$ cat src/rtl/fetch_prefetch_queue.sv
// Instruction prefetch front end: one outstanding word read, a DEPTH-entry {pc, word}
// FIFO toward decode, and redirect flush. Define FETCH_BYPASS_EN for same-cycle ack-to-decode bypass.
module fetch_prefetch_queue #(
    parameter int          DEPTH    = 4,
    parameter logic [29:0] RESET_PC = 30'h0
) (
    input  logic        clk,
    input  logic        reset,
    output logic        mem_req,
    output logic [31:0] mem_addr,
    input  logic        mem_ack,
    input  logic [31:0] mem_rdata,
    input  logic        redirect,
    input  logic [29:0] redirect_pc,
    output logic        inst_valid,
    input  logic        inst_ready,
    output logic [31:0] instruction,
    output logic [29:0] inst_pc
);

    localparam int PTR_W = $clog2(DEPTH);
    localparam int CNT_W = PTR_W + 1;
    localparam logic [CNT_W-1:0] DEPTH_C = CNT_W'(DEPTH);

    localparam logic [1:0] ST_IDLE    = 2'd0;
    localparam logic [1:0] ST_WAIT    = 2'd1;
    localparam logic [1:0] ST_DISCARD = 2'd2;

    logic [1:0]       state_q, state_d;
    logic [29:0]      fetch_pc_q, fetch_pc_d;
    logic             mem_req_q, mem_req_d;
    logic [31:0]      mem_addr_q, mem_addr_d;
    logic [CNT_W-1:0] wr_ptr_q, wr_ptr_d;
    logic [CNT_W-1:0] rd_ptr_q, rd_ptr_d;
    logic [31:0]      data_q [DEPTH];
    logic [29:0]      pc_q   [DEPTH];

    logic             fifo_valid_s;
    logic             pop_s;
    logic             push_s;
    logic             bypass_s;
    logic             bypass_take_s;
    logic [CNT_W-1:0] count_s;
    logic [CNT_W-1:0] count_pop_s;
    logic [PTR_W-1:0] head_idx_s;

    assign fifo_valid_s  = (wr_ptr_q != rd_ptr_q);
    assign count_s       = wr_ptr_q - rd_ptr_q;
    assign pop_s         = fifo_valid_s & inst_ready & ~redirect;
    assign count_pop_s   = count_s - {{PTR_W{1'b0}}, pop_s};
    assign head_idx_s    = rd_ptr_q[PTR_W-1:0];

`ifdef FETCH_BYPASS_EN
    assign bypass_s      = ~fifo_valid_s & (state_q == ST_WAIT) & mem_ack & ~redirect;
`else
    assign bypass_s      = 1'b0;
`endif
    assign bypass_take_s = bypass_s & inst_ready;

    assign mem_req  = mem_req_q;
    assign mem_addr = mem_addr_q;

    // Decode-facing head: FIFO registers, or the live response when bypassing.
    always_comb begin
        inst_valid  = fifo_valid_s | bypass_s;
        if (bypass_s) begin
            instruction = mem_rdata;
            inst_pc     = fetch_pc_q;
        end else begin
            instruction = data_q[head_idx_s];
            inst_pc     = pc_q[head_idx_s];
        end
    end

    // Fetch sequencer: request issue, response accept/drop, redirect handling.
    always_comb begin
        state_d    = state_q;
        fetch_pc_d = fetch_pc_q;
        mem_req_d  = mem_req_q;
        mem_addr_d = mem_addr_q;
        push_s     = 1'b0;
        case (state_q)
            ST_IDLE: begin
                if (redirect) begin
                    fetch_pc_d = redirect_pc;
                end else if (count_pop_s < DEPTH_C) begin
                    mem_req_d  = 1'b1;
                    mem_addr_d = {fetch_pc_q, 2'b00};
                    state_d    = ST_WAIT;
                end else begin
                    mem_req_d  = 1'b0;
                end
            end
            ST_WAIT: begin
                if (redirect) begin
                    fetch_pc_d = redirect_pc;
                    if (mem_ack) begin
                        mem_req_d = 1'b0;
                        state_d   = ST_IDLE;
                    end else begin
                        state_d   = ST_DISCARD;
                    end
                end else if (mem_ack) begin
                    push_s     = ~bypass_take_s;
                    fetch_pc_d = fetch_pc_q + 30'd1;
                    if ((count_pop_s + {{PTR_W{1'b0}}, push_s}) < DEPTH_C) begin
                        mem_addr_d = {fetch_pc_q + 30'd1, 2'b00};
                    end else begin
                        mem_req_d  = 1'b0;
                        state_d    = ST_IDLE;
                    end
                end else begin
                    state_d = ST_WAIT;
                end
            end
            ST_DISCARD: begin
                // The stale request cannot be withdrawn; its response is dropped.
                if (redirect) begin
                    fetch_pc_d = redirect_pc;
                    if (mem_ack) begin
                        mem_req_d = 1'b0;
                        state_d   = ST_IDLE;
                    end else begin
                        state_d   = ST_DISCARD;
                    end
                end else if (mem_ack) begin
                    if (count_pop_s < DEPTH_C) begin
                        mem_addr_d = {fetch_pc_q, 2'b00};
                        state_d    = ST_WAIT;
                    end else begin
                        mem_req_d  = 1'b0;
                        state_d    = ST_IDLE;
                    end
                end else begin
                    state_d = ST_DISCARD;
                end
            end
            default: begin
                mem_req_d = 1'b0;
                state_d   = ST_IDLE;
            end
        endcase
    end

    // FIFO pointer next-state; redirect flushes everything.
    always_comb begin
        wr_ptr_d = wr_ptr_q;
        rd_ptr_d = rd_ptr_q;
        if (redirect) begin
            wr_ptr_d = '0;
            rd_ptr_d = '0;
        end else begin
            wr_ptr_d = wr_ptr_q + {{PTR_W{1'b0}}, push_s};
            rd_ptr_d = rd_ptr_q + {{PTR_W{1'b0}}, pop_s};
        end
    end

    // Sequencer and request registers.
    always_ff @(posedge clk or posedge reset) begin
        if (reset) begin
            state_q    <= ST_IDLE;
            fetch_pc_q <= RESET_PC;
            mem_req_q  <= 1'b0;
            mem_addr_q <= 32'h0;
        end else begin
            state_q    <= state_d;
            fetch_pc_q <= fetch_pc_d;
            mem_req_q  <= mem_req_d;
            mem_addr_q <= mem_addr_d;
        end
    end

    // FIFO storage and pointers.
    always_ff @(posedge clk or posedge reset) begin
        if (reset) begin
            wr_ptr_q <= '0;
            rd_ptr_q <= '0;
            for (int i = 0; i < DEPTH; i++) begin
                data_q[i] <= 32'h0;
                pc_q[i]   <= 30'h0;
            end
        end else begin
            wr_ptr_q <= wr_ptr_d;
            rd_ptr_q <= rd_ptr_d;
            if (push_s) begin
                data_q[wr_ptr_q[PTR_W-1:0]] <= mem_rdata;
                pc_q[wr_ptr_q[PTR_W-1:0]]   <= fetch_pc_q;
            end else begin
                data_q[wr_ptr_q[PTR_W-1:0]] <= data_q[wr_ptr_q[PTR_W-1:0]];
            end
        end
    end

endmodule

$ cat config.mk
export PLATFORM = asap7
export DESIGN_NAME = fetch_prefetch_queue
export DESIGN_NICKNAME = d
export VERILOG_FILES = /design/src/rtl/fetch_prefetch_queue.sv
export SDC_FILE = /design/constraint.sdc
export NUM_CORES = 1
export LEC_CHECK = 0
export BUFFER_PORTS_ARGS = -buffer_cell BUFx2_ASAP7_75t_R
export CORE_ASPECT_RATIO = 1.25
export CORE_MARGIN = 0.5
export CORE_UTILIZATION = 50
export CORNER = TC
export CTS_BUF_LIST = BUFx16f_ASAP7_75t_R
export CTS_CLUSTER_SIZE = 16
export DETAILED_ROUTE_END_ITERATION = 7
export PLACE_DENSITY = 0.81
export SKIP_CTS_REPAIR_TIMING = 1
export SLEW_MARGIN = 20
export SYNTH_ARGS = -nofsm -noshare
export SYNTH_HDL_FRONTEND = slang
export SYNTH_SLANG_ARGS = --single-unit
$ cat constraint.sdc
# times in ps, capacitances in fF
create_clock -name clk -period 1350 [get_ports clk]
set_input_delay 135 -clock clk [delete_from_list [all_inputs] [get_ports clk]]
set_output_delay 135 -clock clk [all_outputs]
set_load 1 [all_outputs]
$ cat asap7_excerpts/config.mk
# Excerpt of asap7/config.mk
# A value set with ?= is a default, which the design's own settings replace.
export DONT_USE_CELLS          = *x1p*_ASAP7* *xp*_ASAP7*
export DONT_USE_CELLS          += SDF* ICG*
export PLACE_DENSITY ?= 0.60
export MIN_ROUTING_LAYER       ?= M2
export MIN_CLK_ROUTING_LAYER   ?= M4
export MAX_ROUTING_LAYER       ?= M7
$ cat asap7_excerpts/tech.lef
# Excerpt of asap7/lef/asap7_tech_1x_201209.lef
LAYER M1
  TYPE ROUTING ;
  DIRECTION VERTICAL ;
  PITCH 0.036 ;
  WIDTH 0.018 ;
END M1
LAYER M2
  TYPE ROUTING ;
  DIRECTION HORIZONTAL ;
  WIDTH 0.018 ;
  PITCH 0.045 0.036 ;
END M2
LAYER M3
  TYPE ROUTING ;
  DIRECTION VERTICAL ;
  PITCH 0.036 ;
  WIDTH 0.018 ;
END M3
LAYER M4
  TYPE ROUTING ;
  DIRECTION HORIZONTAL ;
  PITCH 0.048 ;
  WIDTH 0.024 ;
END M4
LAYER M5
  TYPE ROUTING ;
  DIRECTION VERTICAL ;
  PITCH 0.048 ;
  WIDTH 0.024 ;
END M5
LAYER M6
  TYPE ROUTING ;
  DIRECTION HORIZONTAL ;
  PITCH 0.064 ;
  WIDTH 0.032 ;
END M6
LAYER M7
  TYPE ROUTING ;
  DIRECTION VERTICAL ;
  PITCH 0.064 ;
  WIDTH 0.032 ;
  TYPE ROUTING ;
  DIRECTION VERTICAL ;
END M7
# Excerpt of asap7/lef/asap7sc7p5t_28_R_1x_220121a.lef
SITE asap7sc7p5t
  CLASS CORE ;
  SIZE 0.054 BY 0.270 ;
END asap7sc7p5t
$ cat asap7_excerpts/setRC.tcl
# Excerpt of asap7/setRC.tcl
# kohm/um and fF/um, for estimates until the routed wires are extracted.
set_layer_rc -layer M2 -resistance 4.62311E-02 -capacitance 1.84542E-01
set_layer_rc -layer M3 -resistance 3.63251E-02 -capacitance 1.53955E-01
set_layer_rc -layer M4 -resistance 2.03083E-02 -capacitance 1.89434E-01
set_layer_rc -layer M5 -resistance 1.93005E-02 -capacitance 1.71593E-01
set_layer_rc -layer M6 -resistance 1.18619E-02 -capacitance 1.76146E-01
set_layer_rc -layer M7 -resistance 1.25311E-02 -capacitance 1.47030E-01
set_wire_rc -signal -resistance 3.23151E-02 -capacitance 1.73323E-01
set_wire_rc -clock -resistance 5.13971E-02 -capacitance 1.44549E-01
$ cat asap7_excerpts/cells.lib
/* Excerpt of the cell library that the flow read, with its values unchanged. It holds, for a
   selection of cell families, the type with the most total area after synthesis of the first run.
   It also covers part of the worst setup path after layout of the first run. Some of that path's
   arcs have their delay table, in full. Units and nominal conditions, the same in each file, are
   given once. Everything else is left out. */
/* asap7/lib/NLDM/asap7sc7p5t_AO_RVT_TT_nldm_211120.lib.gz */
library (asap7sc7p5t_AO_RVT_TT_nldm_211120) {
  delay_model : table_lookup;
  capacitive_load_unit (1,ff);
  leakage_power_unit : "1pW";
  time_unit : "1ps";
  voltage_unit : "1V";
  nom_temperature : 25;
  nom_voltage : 0.7;
  operating_conditions (PVT_0P7V_25C) {
    process : 1;
    temperature : 25;
    voltage : 0.7;
  }
  lu_table_template (delay_template_7x7_x1) {
    variable_1 : input_net_transition;
    variable_2 : total_output_net_capacitance;
  }
  cell (AO21x1_ASAP7_75t_R) {
    area : 0.08748;
    leakage_power () {
      value : 121.333;
    }
    pin (Y) {
      direction : output;
      function : "(A1 * A2) + (B)";
      timing () {
        related_pin : "A2";
        timing_sense : positive_unate;
        timing_type : combinational;
        cell_rise (delay_template_7x7_x1) {
          index_1 ("5, 10, 20, 40, 80, 160, 320");
          index_2 ("0.72, 1.44, 2.88, 5.76, 11.52, 23.04, 46.08");
          values ( \
            "16.8038, 20.1051, 26.1078, 37.6107, 60.3662, 105.754, 196.461", \
            "18.3292, 21.6238, 27.6304, 39.1432, 61.905, 107.305, 198.041", \
            "21.2231, 24.5057, 30.5382, 42.0399, 64.8235, 110.225, 200.943", \
            "25.2341, 28.6033, 34.7902, 46.37, 69.168, 114.581, 205.303", \
            "30.7877, 34.2057, 40.339, 51.9906, 75.0325, 120.461, 211.18", \
            "38.0617, 41.5957, 47.7751, 59.34, 82.2048, 127.989, 218.891", \
            "47.2921, 51.3045, 57.6855, 69.2553, 92.0466, 137.555, 229.176" \
          );
        }
      }
    }
    pin (A1) {
      direction : input;
      capacitance : 0.556025;
    }
    pin (A2) {
      direction : input;
      capacitance : 0.57002;
    }
    pin (B) {
      direction : input;
      capacitance : 0.570737;
    }
  }
}
/* asap7/lib/NLDM/asap7sc7p5t_INVBUF_RVT_TT_nldm_220122.lib.gz */
library (asap7sc7p5t_INVBUF_RVT_TT_nldm_211120) {
  lu_table_template (delay_template_7x7_x1) {
    variable_1 : input_net_transition;
    variable_2 : total_output_net_capacitance;
  }
  cell (BUFx6f_ASAP7_75t_R) {
    area : 0.1458;
    pin (Y) {
      direction : output;
      function : "A";
      timing () {
        related_pin : "A";
        timing_sense : positive_unate;
        timing_type : combinational;
        cell_rise (delay_template_7x7_x1) {
          index_1 ("5, 10, 20, 40, 80, 160, 320");
          index_2 ("2.88, 5.76, 11.52, 23.04, 46.08, 92.16, 184.32");
          values ( \
            "14.6889, 17.1104, 21.3629, 29.3102, 44.8283, 75.684, 137.297", \
            "16.4199, 18.8364, 23.095, 31.0416, 46.5694, 77.4367, 139.047", \
            "19.7255, 22.1322, 26.3731, 34.3126, 49.7557, 80.5637, 142.182", \
            "24.7103, 27.1907, 31.4782, 39.4574, 54.9336, 85.8037, 147.427", \
            "31.5073, 34.1041, 38.4662, 46.4557, 61.9693, 92.7839, 154.335", \
            "40.4254, 43.3018, 47.886, 55.9021, 71.342, 102.21, 164.215", \
            "51.7087, 55.0676, 60.1395, 68.4044, 83.7605, 114.497, 176.085" \
          );
        }
      }
    }
    pin (A) {
      direction : input;
      capacitance : 1.20287;
    }
  }
}
/* asap7/lib/NLDM/asap7sc7p5t_SEQ_RVT_TT_nldm_220123.lib */
library (asap7sc7p5t_SEQ_RVT_TT_nldm_220123) {
  lu_table_template (delay_template_7x7) {
    variable_1 : input_net_transition;
    variable_2 : total_output_net_capacitance;
  }
  cell (DFFASRHQNx1_ASAP7_75t_R) {
    area : 0.37908;
    leakage_power () {
      value : 288.555;
    }
    pin (QN) {
      direction : output;
      function : "IQN";
      timing () {
        related_pin : "CLK";
        timing_sense : non_unate;
        timing_type : rising_edge;
        cell_rise (delay_template_7x7) {
          index_1 ("5, 10, 20, 40, 80, 160, 320");
          index_2 ("0.72, 1.44, 2.88, 5.76, 11.52, 23.04, 46.08");
          values ( \
            "51.286, 56.4726, 65.0016, 79.1087, 103.387, 149.391, 240.437", \
            "53.0107, 58.1956, 66.7304, 80.8384, 105.117, 151.12, 242.151", \
            "56.3661, 61.5683, 70.0939, 84.197, 108.496, 154.343, 245.679", \
            "61.9452, 67.1315, 75.668, 89.7751, 114.05, 160.054, 251.087", \
            "69.8395, 75.034, 83.5705, 97.6775, 121.97, 167.944, 259.157", \
            "80.5917, 85.7686, 94.3048, 108.414, 132.658, 178.637, 269.669", \
            "94.6007, 99.7828, 108.309, 122.414, 146.703, 192.672, 283.54" \
          );
        }
      }
    }
    pin (CLK) {
      direction : input;
      capacitance : 0.462899;
    }
    pin (D) {
      direction : input;
      capacitance : 0.561679;
    }
    pin (RESETN) {
      direction : input;
      capacitance : 0.73979;
    }
    pin (SETN) {
      direction : input;
      capacitance : 1.07945;
    }
    ff (IQN,IQNN) {
      clear : "!SETN";
      clocked_on : "CLK";
      next_state : "!D";
      preset : "!RESETN";
    }
  }
}
/* asap7/lib/NLDM/asap7sc7p5t_SIMPLE_RVT_TT_nldm_211120.lib.gz */
library (asap7sc7p5t_SIMPLE_RVT_TT_nldm_211120) {
  cell (NAND2x1_ASAP7_75t_R) {
    area : 0.08748;
    leakage_power () {
      value : 91.2355;
    }
    pin (Y) {
      direction : output;
      function : "(!A) + (!B)";
    }
    pin (A) {
      direction : input;
      capacitance : 0.990183;
    }
    pin (B) {
      direction : input;
      capacitance : 0.990331;
    }
  }
  cell (NOR2x1_ASAP7_75t_R) {
    area : 0.08748;
    leakage_power () {
      value : 82.0628;
    }
    pin (Y) {
      direction : output;
      function : "(!A * !B)";
    }
    pin (A) {
      direction : input;
      capacitance : 1.00136;
    }
    pin (B) {
      direction : input;
      capacitance : 1.01718;
    }
  }
}
== After elaboration in Yosys (flattened, before gate mapping) ==
Index checks and enable logic that the tools add are counted.
Widths: inputs -> output; s select.

* Register bits: 319
* Latch bits: 0
* Bits in writable memories: 0
* Bits in read-only memories: 0
* Input port bits: 67
* Output and inout bits: 96
* Word-level logic and storage cells: 109
* Memories: 0

* Add/sub/neg operators: 6
* Multiply operators: 0
* Divide/modulo/power cells: 0
* $lt $le $gt $ge: 5
* Equal/unequal tests: 16
* Shifts and indexed selects: 0
* Muxes and demuxes: 54
* Bitwise operators: 5
* Reductions and logical operators: 9

{| class="wikitable"
|+ Operator list
! cell !! count
|-
| $mux 32 || 12
|-
| $bwmux 128 || 2
|-
| $mux 30 || 6
|-
| $bmux 32 s2 || 2
|-
| $mux 128 || 1
|-
| $bwmux 120 || 1
|-
| $pmux 32 s3 || 1
|-
| $demux 32 s2 || 1
|-
| $bmux 30 s2 || 1
|-
| $demux 30 s2 || 1
|-
| $pmux 30 s2 || 1
|-
| $add 30x1->30 const B || 1
|-
| $mux 2 || 8
|-
| $ne 2x2->1 const B || 7
|-
| $mux 1 || 13
|-
| $ne 3x3->1 const B || 4
|-
| $reduce_and 7->1 || 1
|-
| $add 3x1->3 || 2
|-
| $ge 3x3->1 const B || 2
|-
| $lt 3x3->1 const B || 2
|-
| $mux 3 || 2
|-
| $not 2->3 || 2
|-
| $pmux 2 s3 || 1
|-
| $reduce_and 3->1 || 2
|-
| other kinds (18) || 19
|}

== Depth between registers and ports, before layout ==
Gate-level depths: netlist of the first run.

* Depth after elaboration: 10
* Gate-level depth with buffers: 14
* Gate-level depth less buffers: 11

== Worst setup path before layout of the first run ==
Ideal clock, no wire load.

* Path type: input-to-reg
* Start point: input port redirect
* End point: register mem_addr_q[10] (netlist: mem_addr[10])
* Library setup time: 18.6 ps
* Arrival: 504.8 ps
* Data required time: 1331.4 ps
* Path slack: 826.6 ps
* Stages: 13
* Buffers on the path: 3
* Cells stage by stage: BUFx3 > INVx1 > AND3x1 > BUFx2 > FAx1 > INVx1 > FAx1 > NAND2x1 > XNOR2x2 > OAI21x1 > BUFx2 > AND3x1 > OR2x2

* Word-level cells in the longest chain between the ends: 8
* Elaborated cells between the ends (all ways): 16
* Those cells by class: 2 x add/sub; 2 x order compare; 4 x eq/ne; 5 x mux; 2 x bitwise; 1 x reduce/logical

{| class="wikitable"
|+ Ends and longest elaborated chain
! what !! line !! source
|-
| from (decl) || 13 || <nowiki>input logic redirect,</nowiki>
|-
| branches (longest 8 deep; another with $sub 3x1->3) || -- ||
|-
| to (signal assigned) || 169 || <nowiki>mem_addr_q <= mem_addr_d;</nowiki>
|-
| to (decl) || 32 || <nowiki>logic [31:0] mem_addr_q, mem_addr_d;</nowiki>
|}

Several ways; the timed one is not identified. The select of a mux whose other input is x is not followed.
A chain may end at the register's enable or synchronous reset.

== Final worst setup path of the first run ==
* Start point: register rd_ptr_q[1]
* End point: output port instruction[6]

* Word-level cells in the longest chain between the ends: 4

{| class="wikitable"
|+ Ends and longest elaborated chain
! what !! line !! source
|-
| from (decl) || 34 || <nowiki>logic [CNT_W-1:0] rd_ptr_q, rd_ptr_d;</nowiki>
|-
| from (signal assigned) || 184 || <nowiki>rd_ptr_q <= rd_ptr_d;</nowiki>
|-
| $not 2->3 (implied by the code) || 70 || <nowiki>instruction = data_q[head_idx_s];</nowiki>
|-
| $bmux 32 s2 || 70 ||
|-
| $mux 32 (implied by the code) (2 in a row) || 70 ||
|-
| to (decl) || 17 || <nowiki>output logic [31:0] instruction,</nowiki>
|}

No other way between the ends. The select of a mux whose other input is x is not followed.

== Use of the excerpt's cells after synthesis of the first run ==
{| class="wikitable"
|+ Instances and area
! cell type !! count !! total area (sq um)
|-
| DFFASRHQNx1 || 317 || 120.168
|-
| AO21x1 || 243 || 21.258
|-
| NAND2x1 || 152 || 13.297
|-
| NOR2x1 || 136 || 11.897
|-
| BUFx6f || 2 || 0.292
|-
| types not in the excerpt (31) || 876 || 80.832
|-
| all cells || 1726 || 247.743
|}

== Cell delays on the worst setup path of the routed design of the first run ==
Loads are pin plus wire capacitance. Wire resistance can move a delay away from a plain table lookup.

* Path type: reg-to-output
* Clock arrival at the launching flip-flop: 73.8 ps

{| class="wikitable"
|+ Arc by arc
! cell type !! arc !! edge in and out !! input wire delay (ps) !! input transition (ps) !! output load (fF) !! arc delay (ps) !! output arrival (ps)
|-
| DFFASRHQNx1 || CLK to QN || rise to rise || 0.0 || 12.6 || 21.84 || 144.1 || 218.0
|-
| BUFx6f || A to Y || rise to rise || 6.3 || 212.4 || 77.71 || 84.9 || 309.2
|-
| INVx3 || A to Y || rise to fall || 12.1 || 139.3 || 44.45 || 91.7 || 413.0
|-
| BUFx3 || A to Y || fall to fall || 10.4 || 146.4 || 44.24 || 82.7 || 506.0
|-
| OAI21x1 || A1 to Y || fall to rise || 26.2 || 142.7 || 0.73 || 32.3 || 564.4
|-
| AO21x1 || A2 to Y || rise to rise || 0.1 || 36.7 || 1.19 || 26.7 || 591.2
|-
| BUFx2 || A to Y || rise to rise || 0.2 || 18.1 || 1.25 || 21.1 || 612.5
|}

* Arrival: 612.6 ps
* Data required time: 1215.0 ps
* Path slack: 602.4 ps

==> results of run 1 <==
cell families after synthesis:
logic type,Yosys count,synth area share (%)
xor gates and xnor gates,33,2.15
adders and majority gates,2,0.165
other,2,0.0353
AOI/OAI and AO/OA,571,23.7
and+or+nand+nor,526,18.7
buffers and inverters,275,6.73
DFF,317,48.5
critical path: stages, from the launching register on:
cell	delay, ps
DFFASRHQNx1	144
BUFx6f	85
INVx3	92
BUFx3	83
OAI21x1	32
AO21x1	27
BUFx2	21
registers in the layout (all words and copies together) (netlist names):
signal	flops
data_q	128
fetch_pc_q	30
mem_addr	30
mem_req	1
pc_q	120
rd_ptr_q	3
state_q	2
wr_ptr_q	3
metal layers:
metal | vias to the layer above | global-route usage [%] | part of all wire [%]
M6 | 0 | 0 | 0
M2 | 9510 | 27.7 | 34
M5 | 0 | 1.79 | 2.0
M1 | 6113 | - | -
M4 | 111 | 2.08 | 12
M7 | - | 0 | 0
M3 | 1271 | 24.9 | 52
per-stage QoR:
stage	power (mW)	instance area, um2	std cells	util [%]	setup WS (ps)
5_1_grt	0.969	277	2285	56.3	580
2_1_floorplan	0.658	262	2043	-	336
3_5_place_dp	0.729	270	2261	54.8	664
3_3_place_gp	0.723	269	2259	54.7	660
4_1_cts	0.941	277	2285	56.3	614
6_report	0.939	277	2285	56.3	602
placed cells by master, fill, tap and decap left out, types with 67 or more instances in the layout:
cell type / count
AND2x2: 67
AO21x1: 243
BUFx2: 160
DFFASRHQNx1: 317
INVx1: 124
NAND2x1: 152
NOR2x1: 136
OA211x2: 68
OA21x2: 91
OAI21x1: 80
OR2x2: 72
TIEHIx1: 317
power by group:
part           total, mW  internal (mW)  switching (mW)
combinational      0.298          0.167           0.131
sequential         0.428          0.350          0.0778
clock              0.213          0.117          0.0957
total              0.939          0.634           0.305
worst paths after layout:
check | startpoint | to | slack [ps]
min in group asynchronous | reset | data_q[99] | 95
min reg2reg | pc_q[39] | pc_q[39] | 58
min | pc_q[39] | pc_q[39] | 58
max reg2reg | rd_ptr_q[1] | mem_addr[10] | 649
max in group asynchronous | reset | mem_addr[12] | 917
max | rd_ptr_q[1] | instruction[6] | 602
area by class of cell:
class                   instances  area, um2  share of cell area, %
clock buffers                  23       7.38                   2.66
clock inverters                 1     0.0583                 0.0210
inverters                     127       5.64                   2.04
multi-input cells            1132        111                   40.0
flip-flops and latches        317        120                   43.4
well taps                     184       5.37                   1.94
tie cells                     319       14.0                   5.03
repair buffers                182       13.8                   4.99
==> metrics.yaml, run 1 <==
status: "complete, no violations"
portBuffers: 160
whs_ps: 57.7
clk_path_buf_depth: 3
die_x_um: 20.9
gp_congestion: 0.558
final_antenna_net_count: 0
io-pin-count: 163
ir_worst_vdd_mv: 1.32
startpoint_type: "flip-flop"
cts_tree: "done"
cp_data_required_time_ps: 1215
ys_ff_latch: 317
drt-wirelength-per-cell_um: 2.28
hold_depth: 1
grt_first_pass_wirelength_um: 8220
drc: 0
totalWireLength_um: 5200
cts_buffers: 23
htreeDepth: 1
period_share_pct: 55.4
period_needed_ps: 748
ys_types: 36
fin_setup_tns_ps: 0
synth_top_cells_by_count: "317 x DFFASRHQNx1, 243 x AO21x1, 152 x NAND2x1, 136 x NOR2x1, 135 x BUFx2"
fmax_ghz: 1.34
crit_path_end_kind: "output port"
dp_hpwl_um: 3320
first_pass_iters: 4
fp.dieArea_um2: 541
drtIter0Drc: 380
yosys.area.top_type: "DFFASRHQNx1"
rsz0062_at_grt: "false"
finalClockSkew_ps: 9.11
hp-class: "reg2reg"
rows: 92
m4_length_um: 628
path_clk_slew_ps: 13
drive_gt1_share_pct: 25.8
max-cap-violations: 0
ff2ff_path_depth: 9
dr_total_vias: 17000
clkSinkCount: 317
yosysSeqAreaShare_pct: 48.5
path_max_fanout: 90
grt_pass1_vias: 15600
slew_headroom_pct: 21.5
synth-async-reset-ratio_pct: 100
setup_viol: 0
cp.arrival_ps: 613
critPathKind: "reg2out"
root_buffer: "BUFx16f"
syn_area_per_cell_um2: 0.144
clock_latency_ps: 76
syn_inst: 1726
final-hold-violation-count: 0
wl_m2_um: 1760
grt.overflow.total: 0
grt.total_usage_pct: 11.6
n_antenna_cell: 0
die_y_um: 25.9
synth_warnings: 1
area_growth_pct: 11.9
synth_top_cell_area_share_pct: 48.5
powerDensity_nw_per_um2: 3390
core_area_um2: 492
grt_max_degree: 100
synth_most_common_cell: "DFFASRHQNx1"
nets: 2171
tightest_slew_ps: 251
synthTopCellsByArea: "DFFASRHQNx1 49%, AO21x1 8.6%, NAND2x1 5.4%, NOR2x1 4.8%, BUFx2 4.0%"
mappedNetlistArea_um2: 248
slew_viol_final: 0
viasPerCell: 7.44
initial_utilization_pct: 50.3
synth_flop_cell: "DFFASRHQNx1"
fillCellCount: 2420
wl_m3_um: 2710
leakage_nw: 205
No activity file was read; power rests on OpenSTA's default activity.
==> run 2: changes to the inputs <==
Clock period 1350 ps to 750 ps, I/O delays scaled along.
==> run 2 against run 1 <==
Net effect:
- sequential share of layout area down 0.31 points
- power up 80%
- largest power group unchanged
- cell count up 0.18%
- worst setup slack worse by 430 ps
- largest cell class unchanged
- cell area up 0.72%
- clock skew down 0.77 ps
- highest routed layer unchanged
- sequential cell count unchanged
==> metrics.yaml, run 2 (same netlist as run 1, synthesis figures left out) <==
drive_gt1_share_pct: 26.0
leakage_nw: 211
max-cap-violations: 0
slew_headroom_pct: 28.1
cp.arrival_ps: 633
fp.dieArea_um2: 541
fillCellCount: 2393
startpoint_type: "flip-flop"
clock_latency_ps: 75
fmax_ghz: 1.73
grt_pass1_vias: 15600
final_antenna_net_count: 0
top_regs: "data_q (128), pc_q (120)"
slew_viol_final: 0
final-hold-violation-count: 0
die_x_um: 20.9
clkSinkCount: 317
period_needed_ps: 579
htreeDepth: 1
initial_utilization_pct: 50.3
dr_total_vias: 17100
largest-register: "data_q"
hp-class: "in2async"
cp_data_required_time_ps: 804
finalClockSkew_ps: 8.33
rows: 92
multiInputGateArea_um2: 111
critPathKind: "reg2reg"
path_max_fanout: 60
fin_cells: 2289
first_pass_iters: 4
grt_first_pass_wirelength_um: 8050
post-place-cells: 2261
grt.overflow.total: 0
root_buffer: "BUFx16f"
gp_congestion: 0.547
final_cell_mix: "317 x DFFASRHQNx1, 317 x TIEHIx1, 243 x AO21x1, 160 x BUFx2, 152 x NAND2x1"
fin_util_pct: 56.7
viasPerCell: 7.48
setup_viol: 0
clk_path_buf_depth: 3
area_growth_pct: 12.7
cts_buffers: 23
powerDensity_nw_per_um2: 6050
grt_max_degree: 190
drc: 0
die_y_um: 25.9
totalWireLength_um: 5080
dp_hpwl_um: 3240
totalPowerFinal_mw: 1.69
rsz0062_at_grt: "false"
io-pin-count: 163
core_area_um2: 492
portBuffers: 160
path_clk_slew_ps: 13
period_share_pct: 77.2
largest_reg_flops: 128
n_antenna_cell: 0
status: "complete, no violations"
drtIter0Drc: 354
nets: 2175
whs_ps: 14.0
ir_worst_vdd_mv: 2.35
crit_path_end_kind: "flip-flop"
drt-wirelength-per-cell_um: 2.22
tightest_slew_ps: 230
fin_setup_tns_ps: 0
cts_tree: "done"
grt.total_usage_pct: 11.3
seqCellArea_um2: 120
-- run 2: cell count changes in the layout (fill, tap and decap cells not counted) --
| cell | previous run | this run |
|---|---|---|
| BUFx24 | 0 | 4 |
| BUFx10 | 0 | 3 |
| BUFx6f | 4 | 1 |
| INVx4 | 1 | 0 |
| INVx8 | 0 | 1 |
-- run 2: layer usage --
metal	routed length, um	up-vias	global-route usage [%]
M7	0	-	0
M6	0	0	0
M5	118	0	1.91
M2	1750	9644	27.0
M4	589	109	2.03
M3	2630	1250	24.1
M1	-	6120	-
-- run 2: stage by stage --
step                cell area (um2)  setup WS, ps
CTS                             277           152
finish                          279           171
floorplan                       262           244
detailed placement              270           167
global placement                270           174
global route                    279           153
-- run 2: worst max-delay path, cell delays in order, from the launching register on --
cell and delay, ps:
DFFASRHQNx1 90, XOR2x2 43, OR3x1 32, AND3x1 30, FAx1 28, INVx1 21
FAx1 56, NAND2x1 25, XNOR2x2 43, OAI21x1 14, BUFx3 77, AND3x1 50
OR2x2 20
-- run 2: cell type report --
cell class                      instances  share of cell area [%]
Timing Repair Buffer                  186                    5.64
Clock buffer                           23                    2.64
Multi-Input combinational cell       1132                    39.7
Sequential cell                       317                    43.0
Tie cell                              319                    5.00
Clock inverter                          1                  0.0209
Tap cell                              184                    1.92
Inverter                              127                    2.04
-- run 2: final timing paths --
path	start	to	slack (ps)	cells past startpoint
min in group clk	redirect_pc[25]	fetch_pc_q[25]	24	3
hold / removal	reset	data_q[98]	14	2
max in group asynchronous	reset	pc_q[42]	554	4
hold reg to reg	pc_q[55]	pc_q[55]	57	1
setup / recovery	wr_ptr_q[0]	mem_addr[10]	171	12
setup reg to reg	wr_ptr_q[0]	mem_addr[10]	171	12
-- run 2: power breakdown --
group / total (mW) / switching, mW / internal (mW)
clock network: 0.384 / 0.173 / 0.211
logic: 0.536 / 0.235 / 0.302
registers: 0.768 / 0.138 / 0.630
total: 1.69 / 0.546 / 1.14
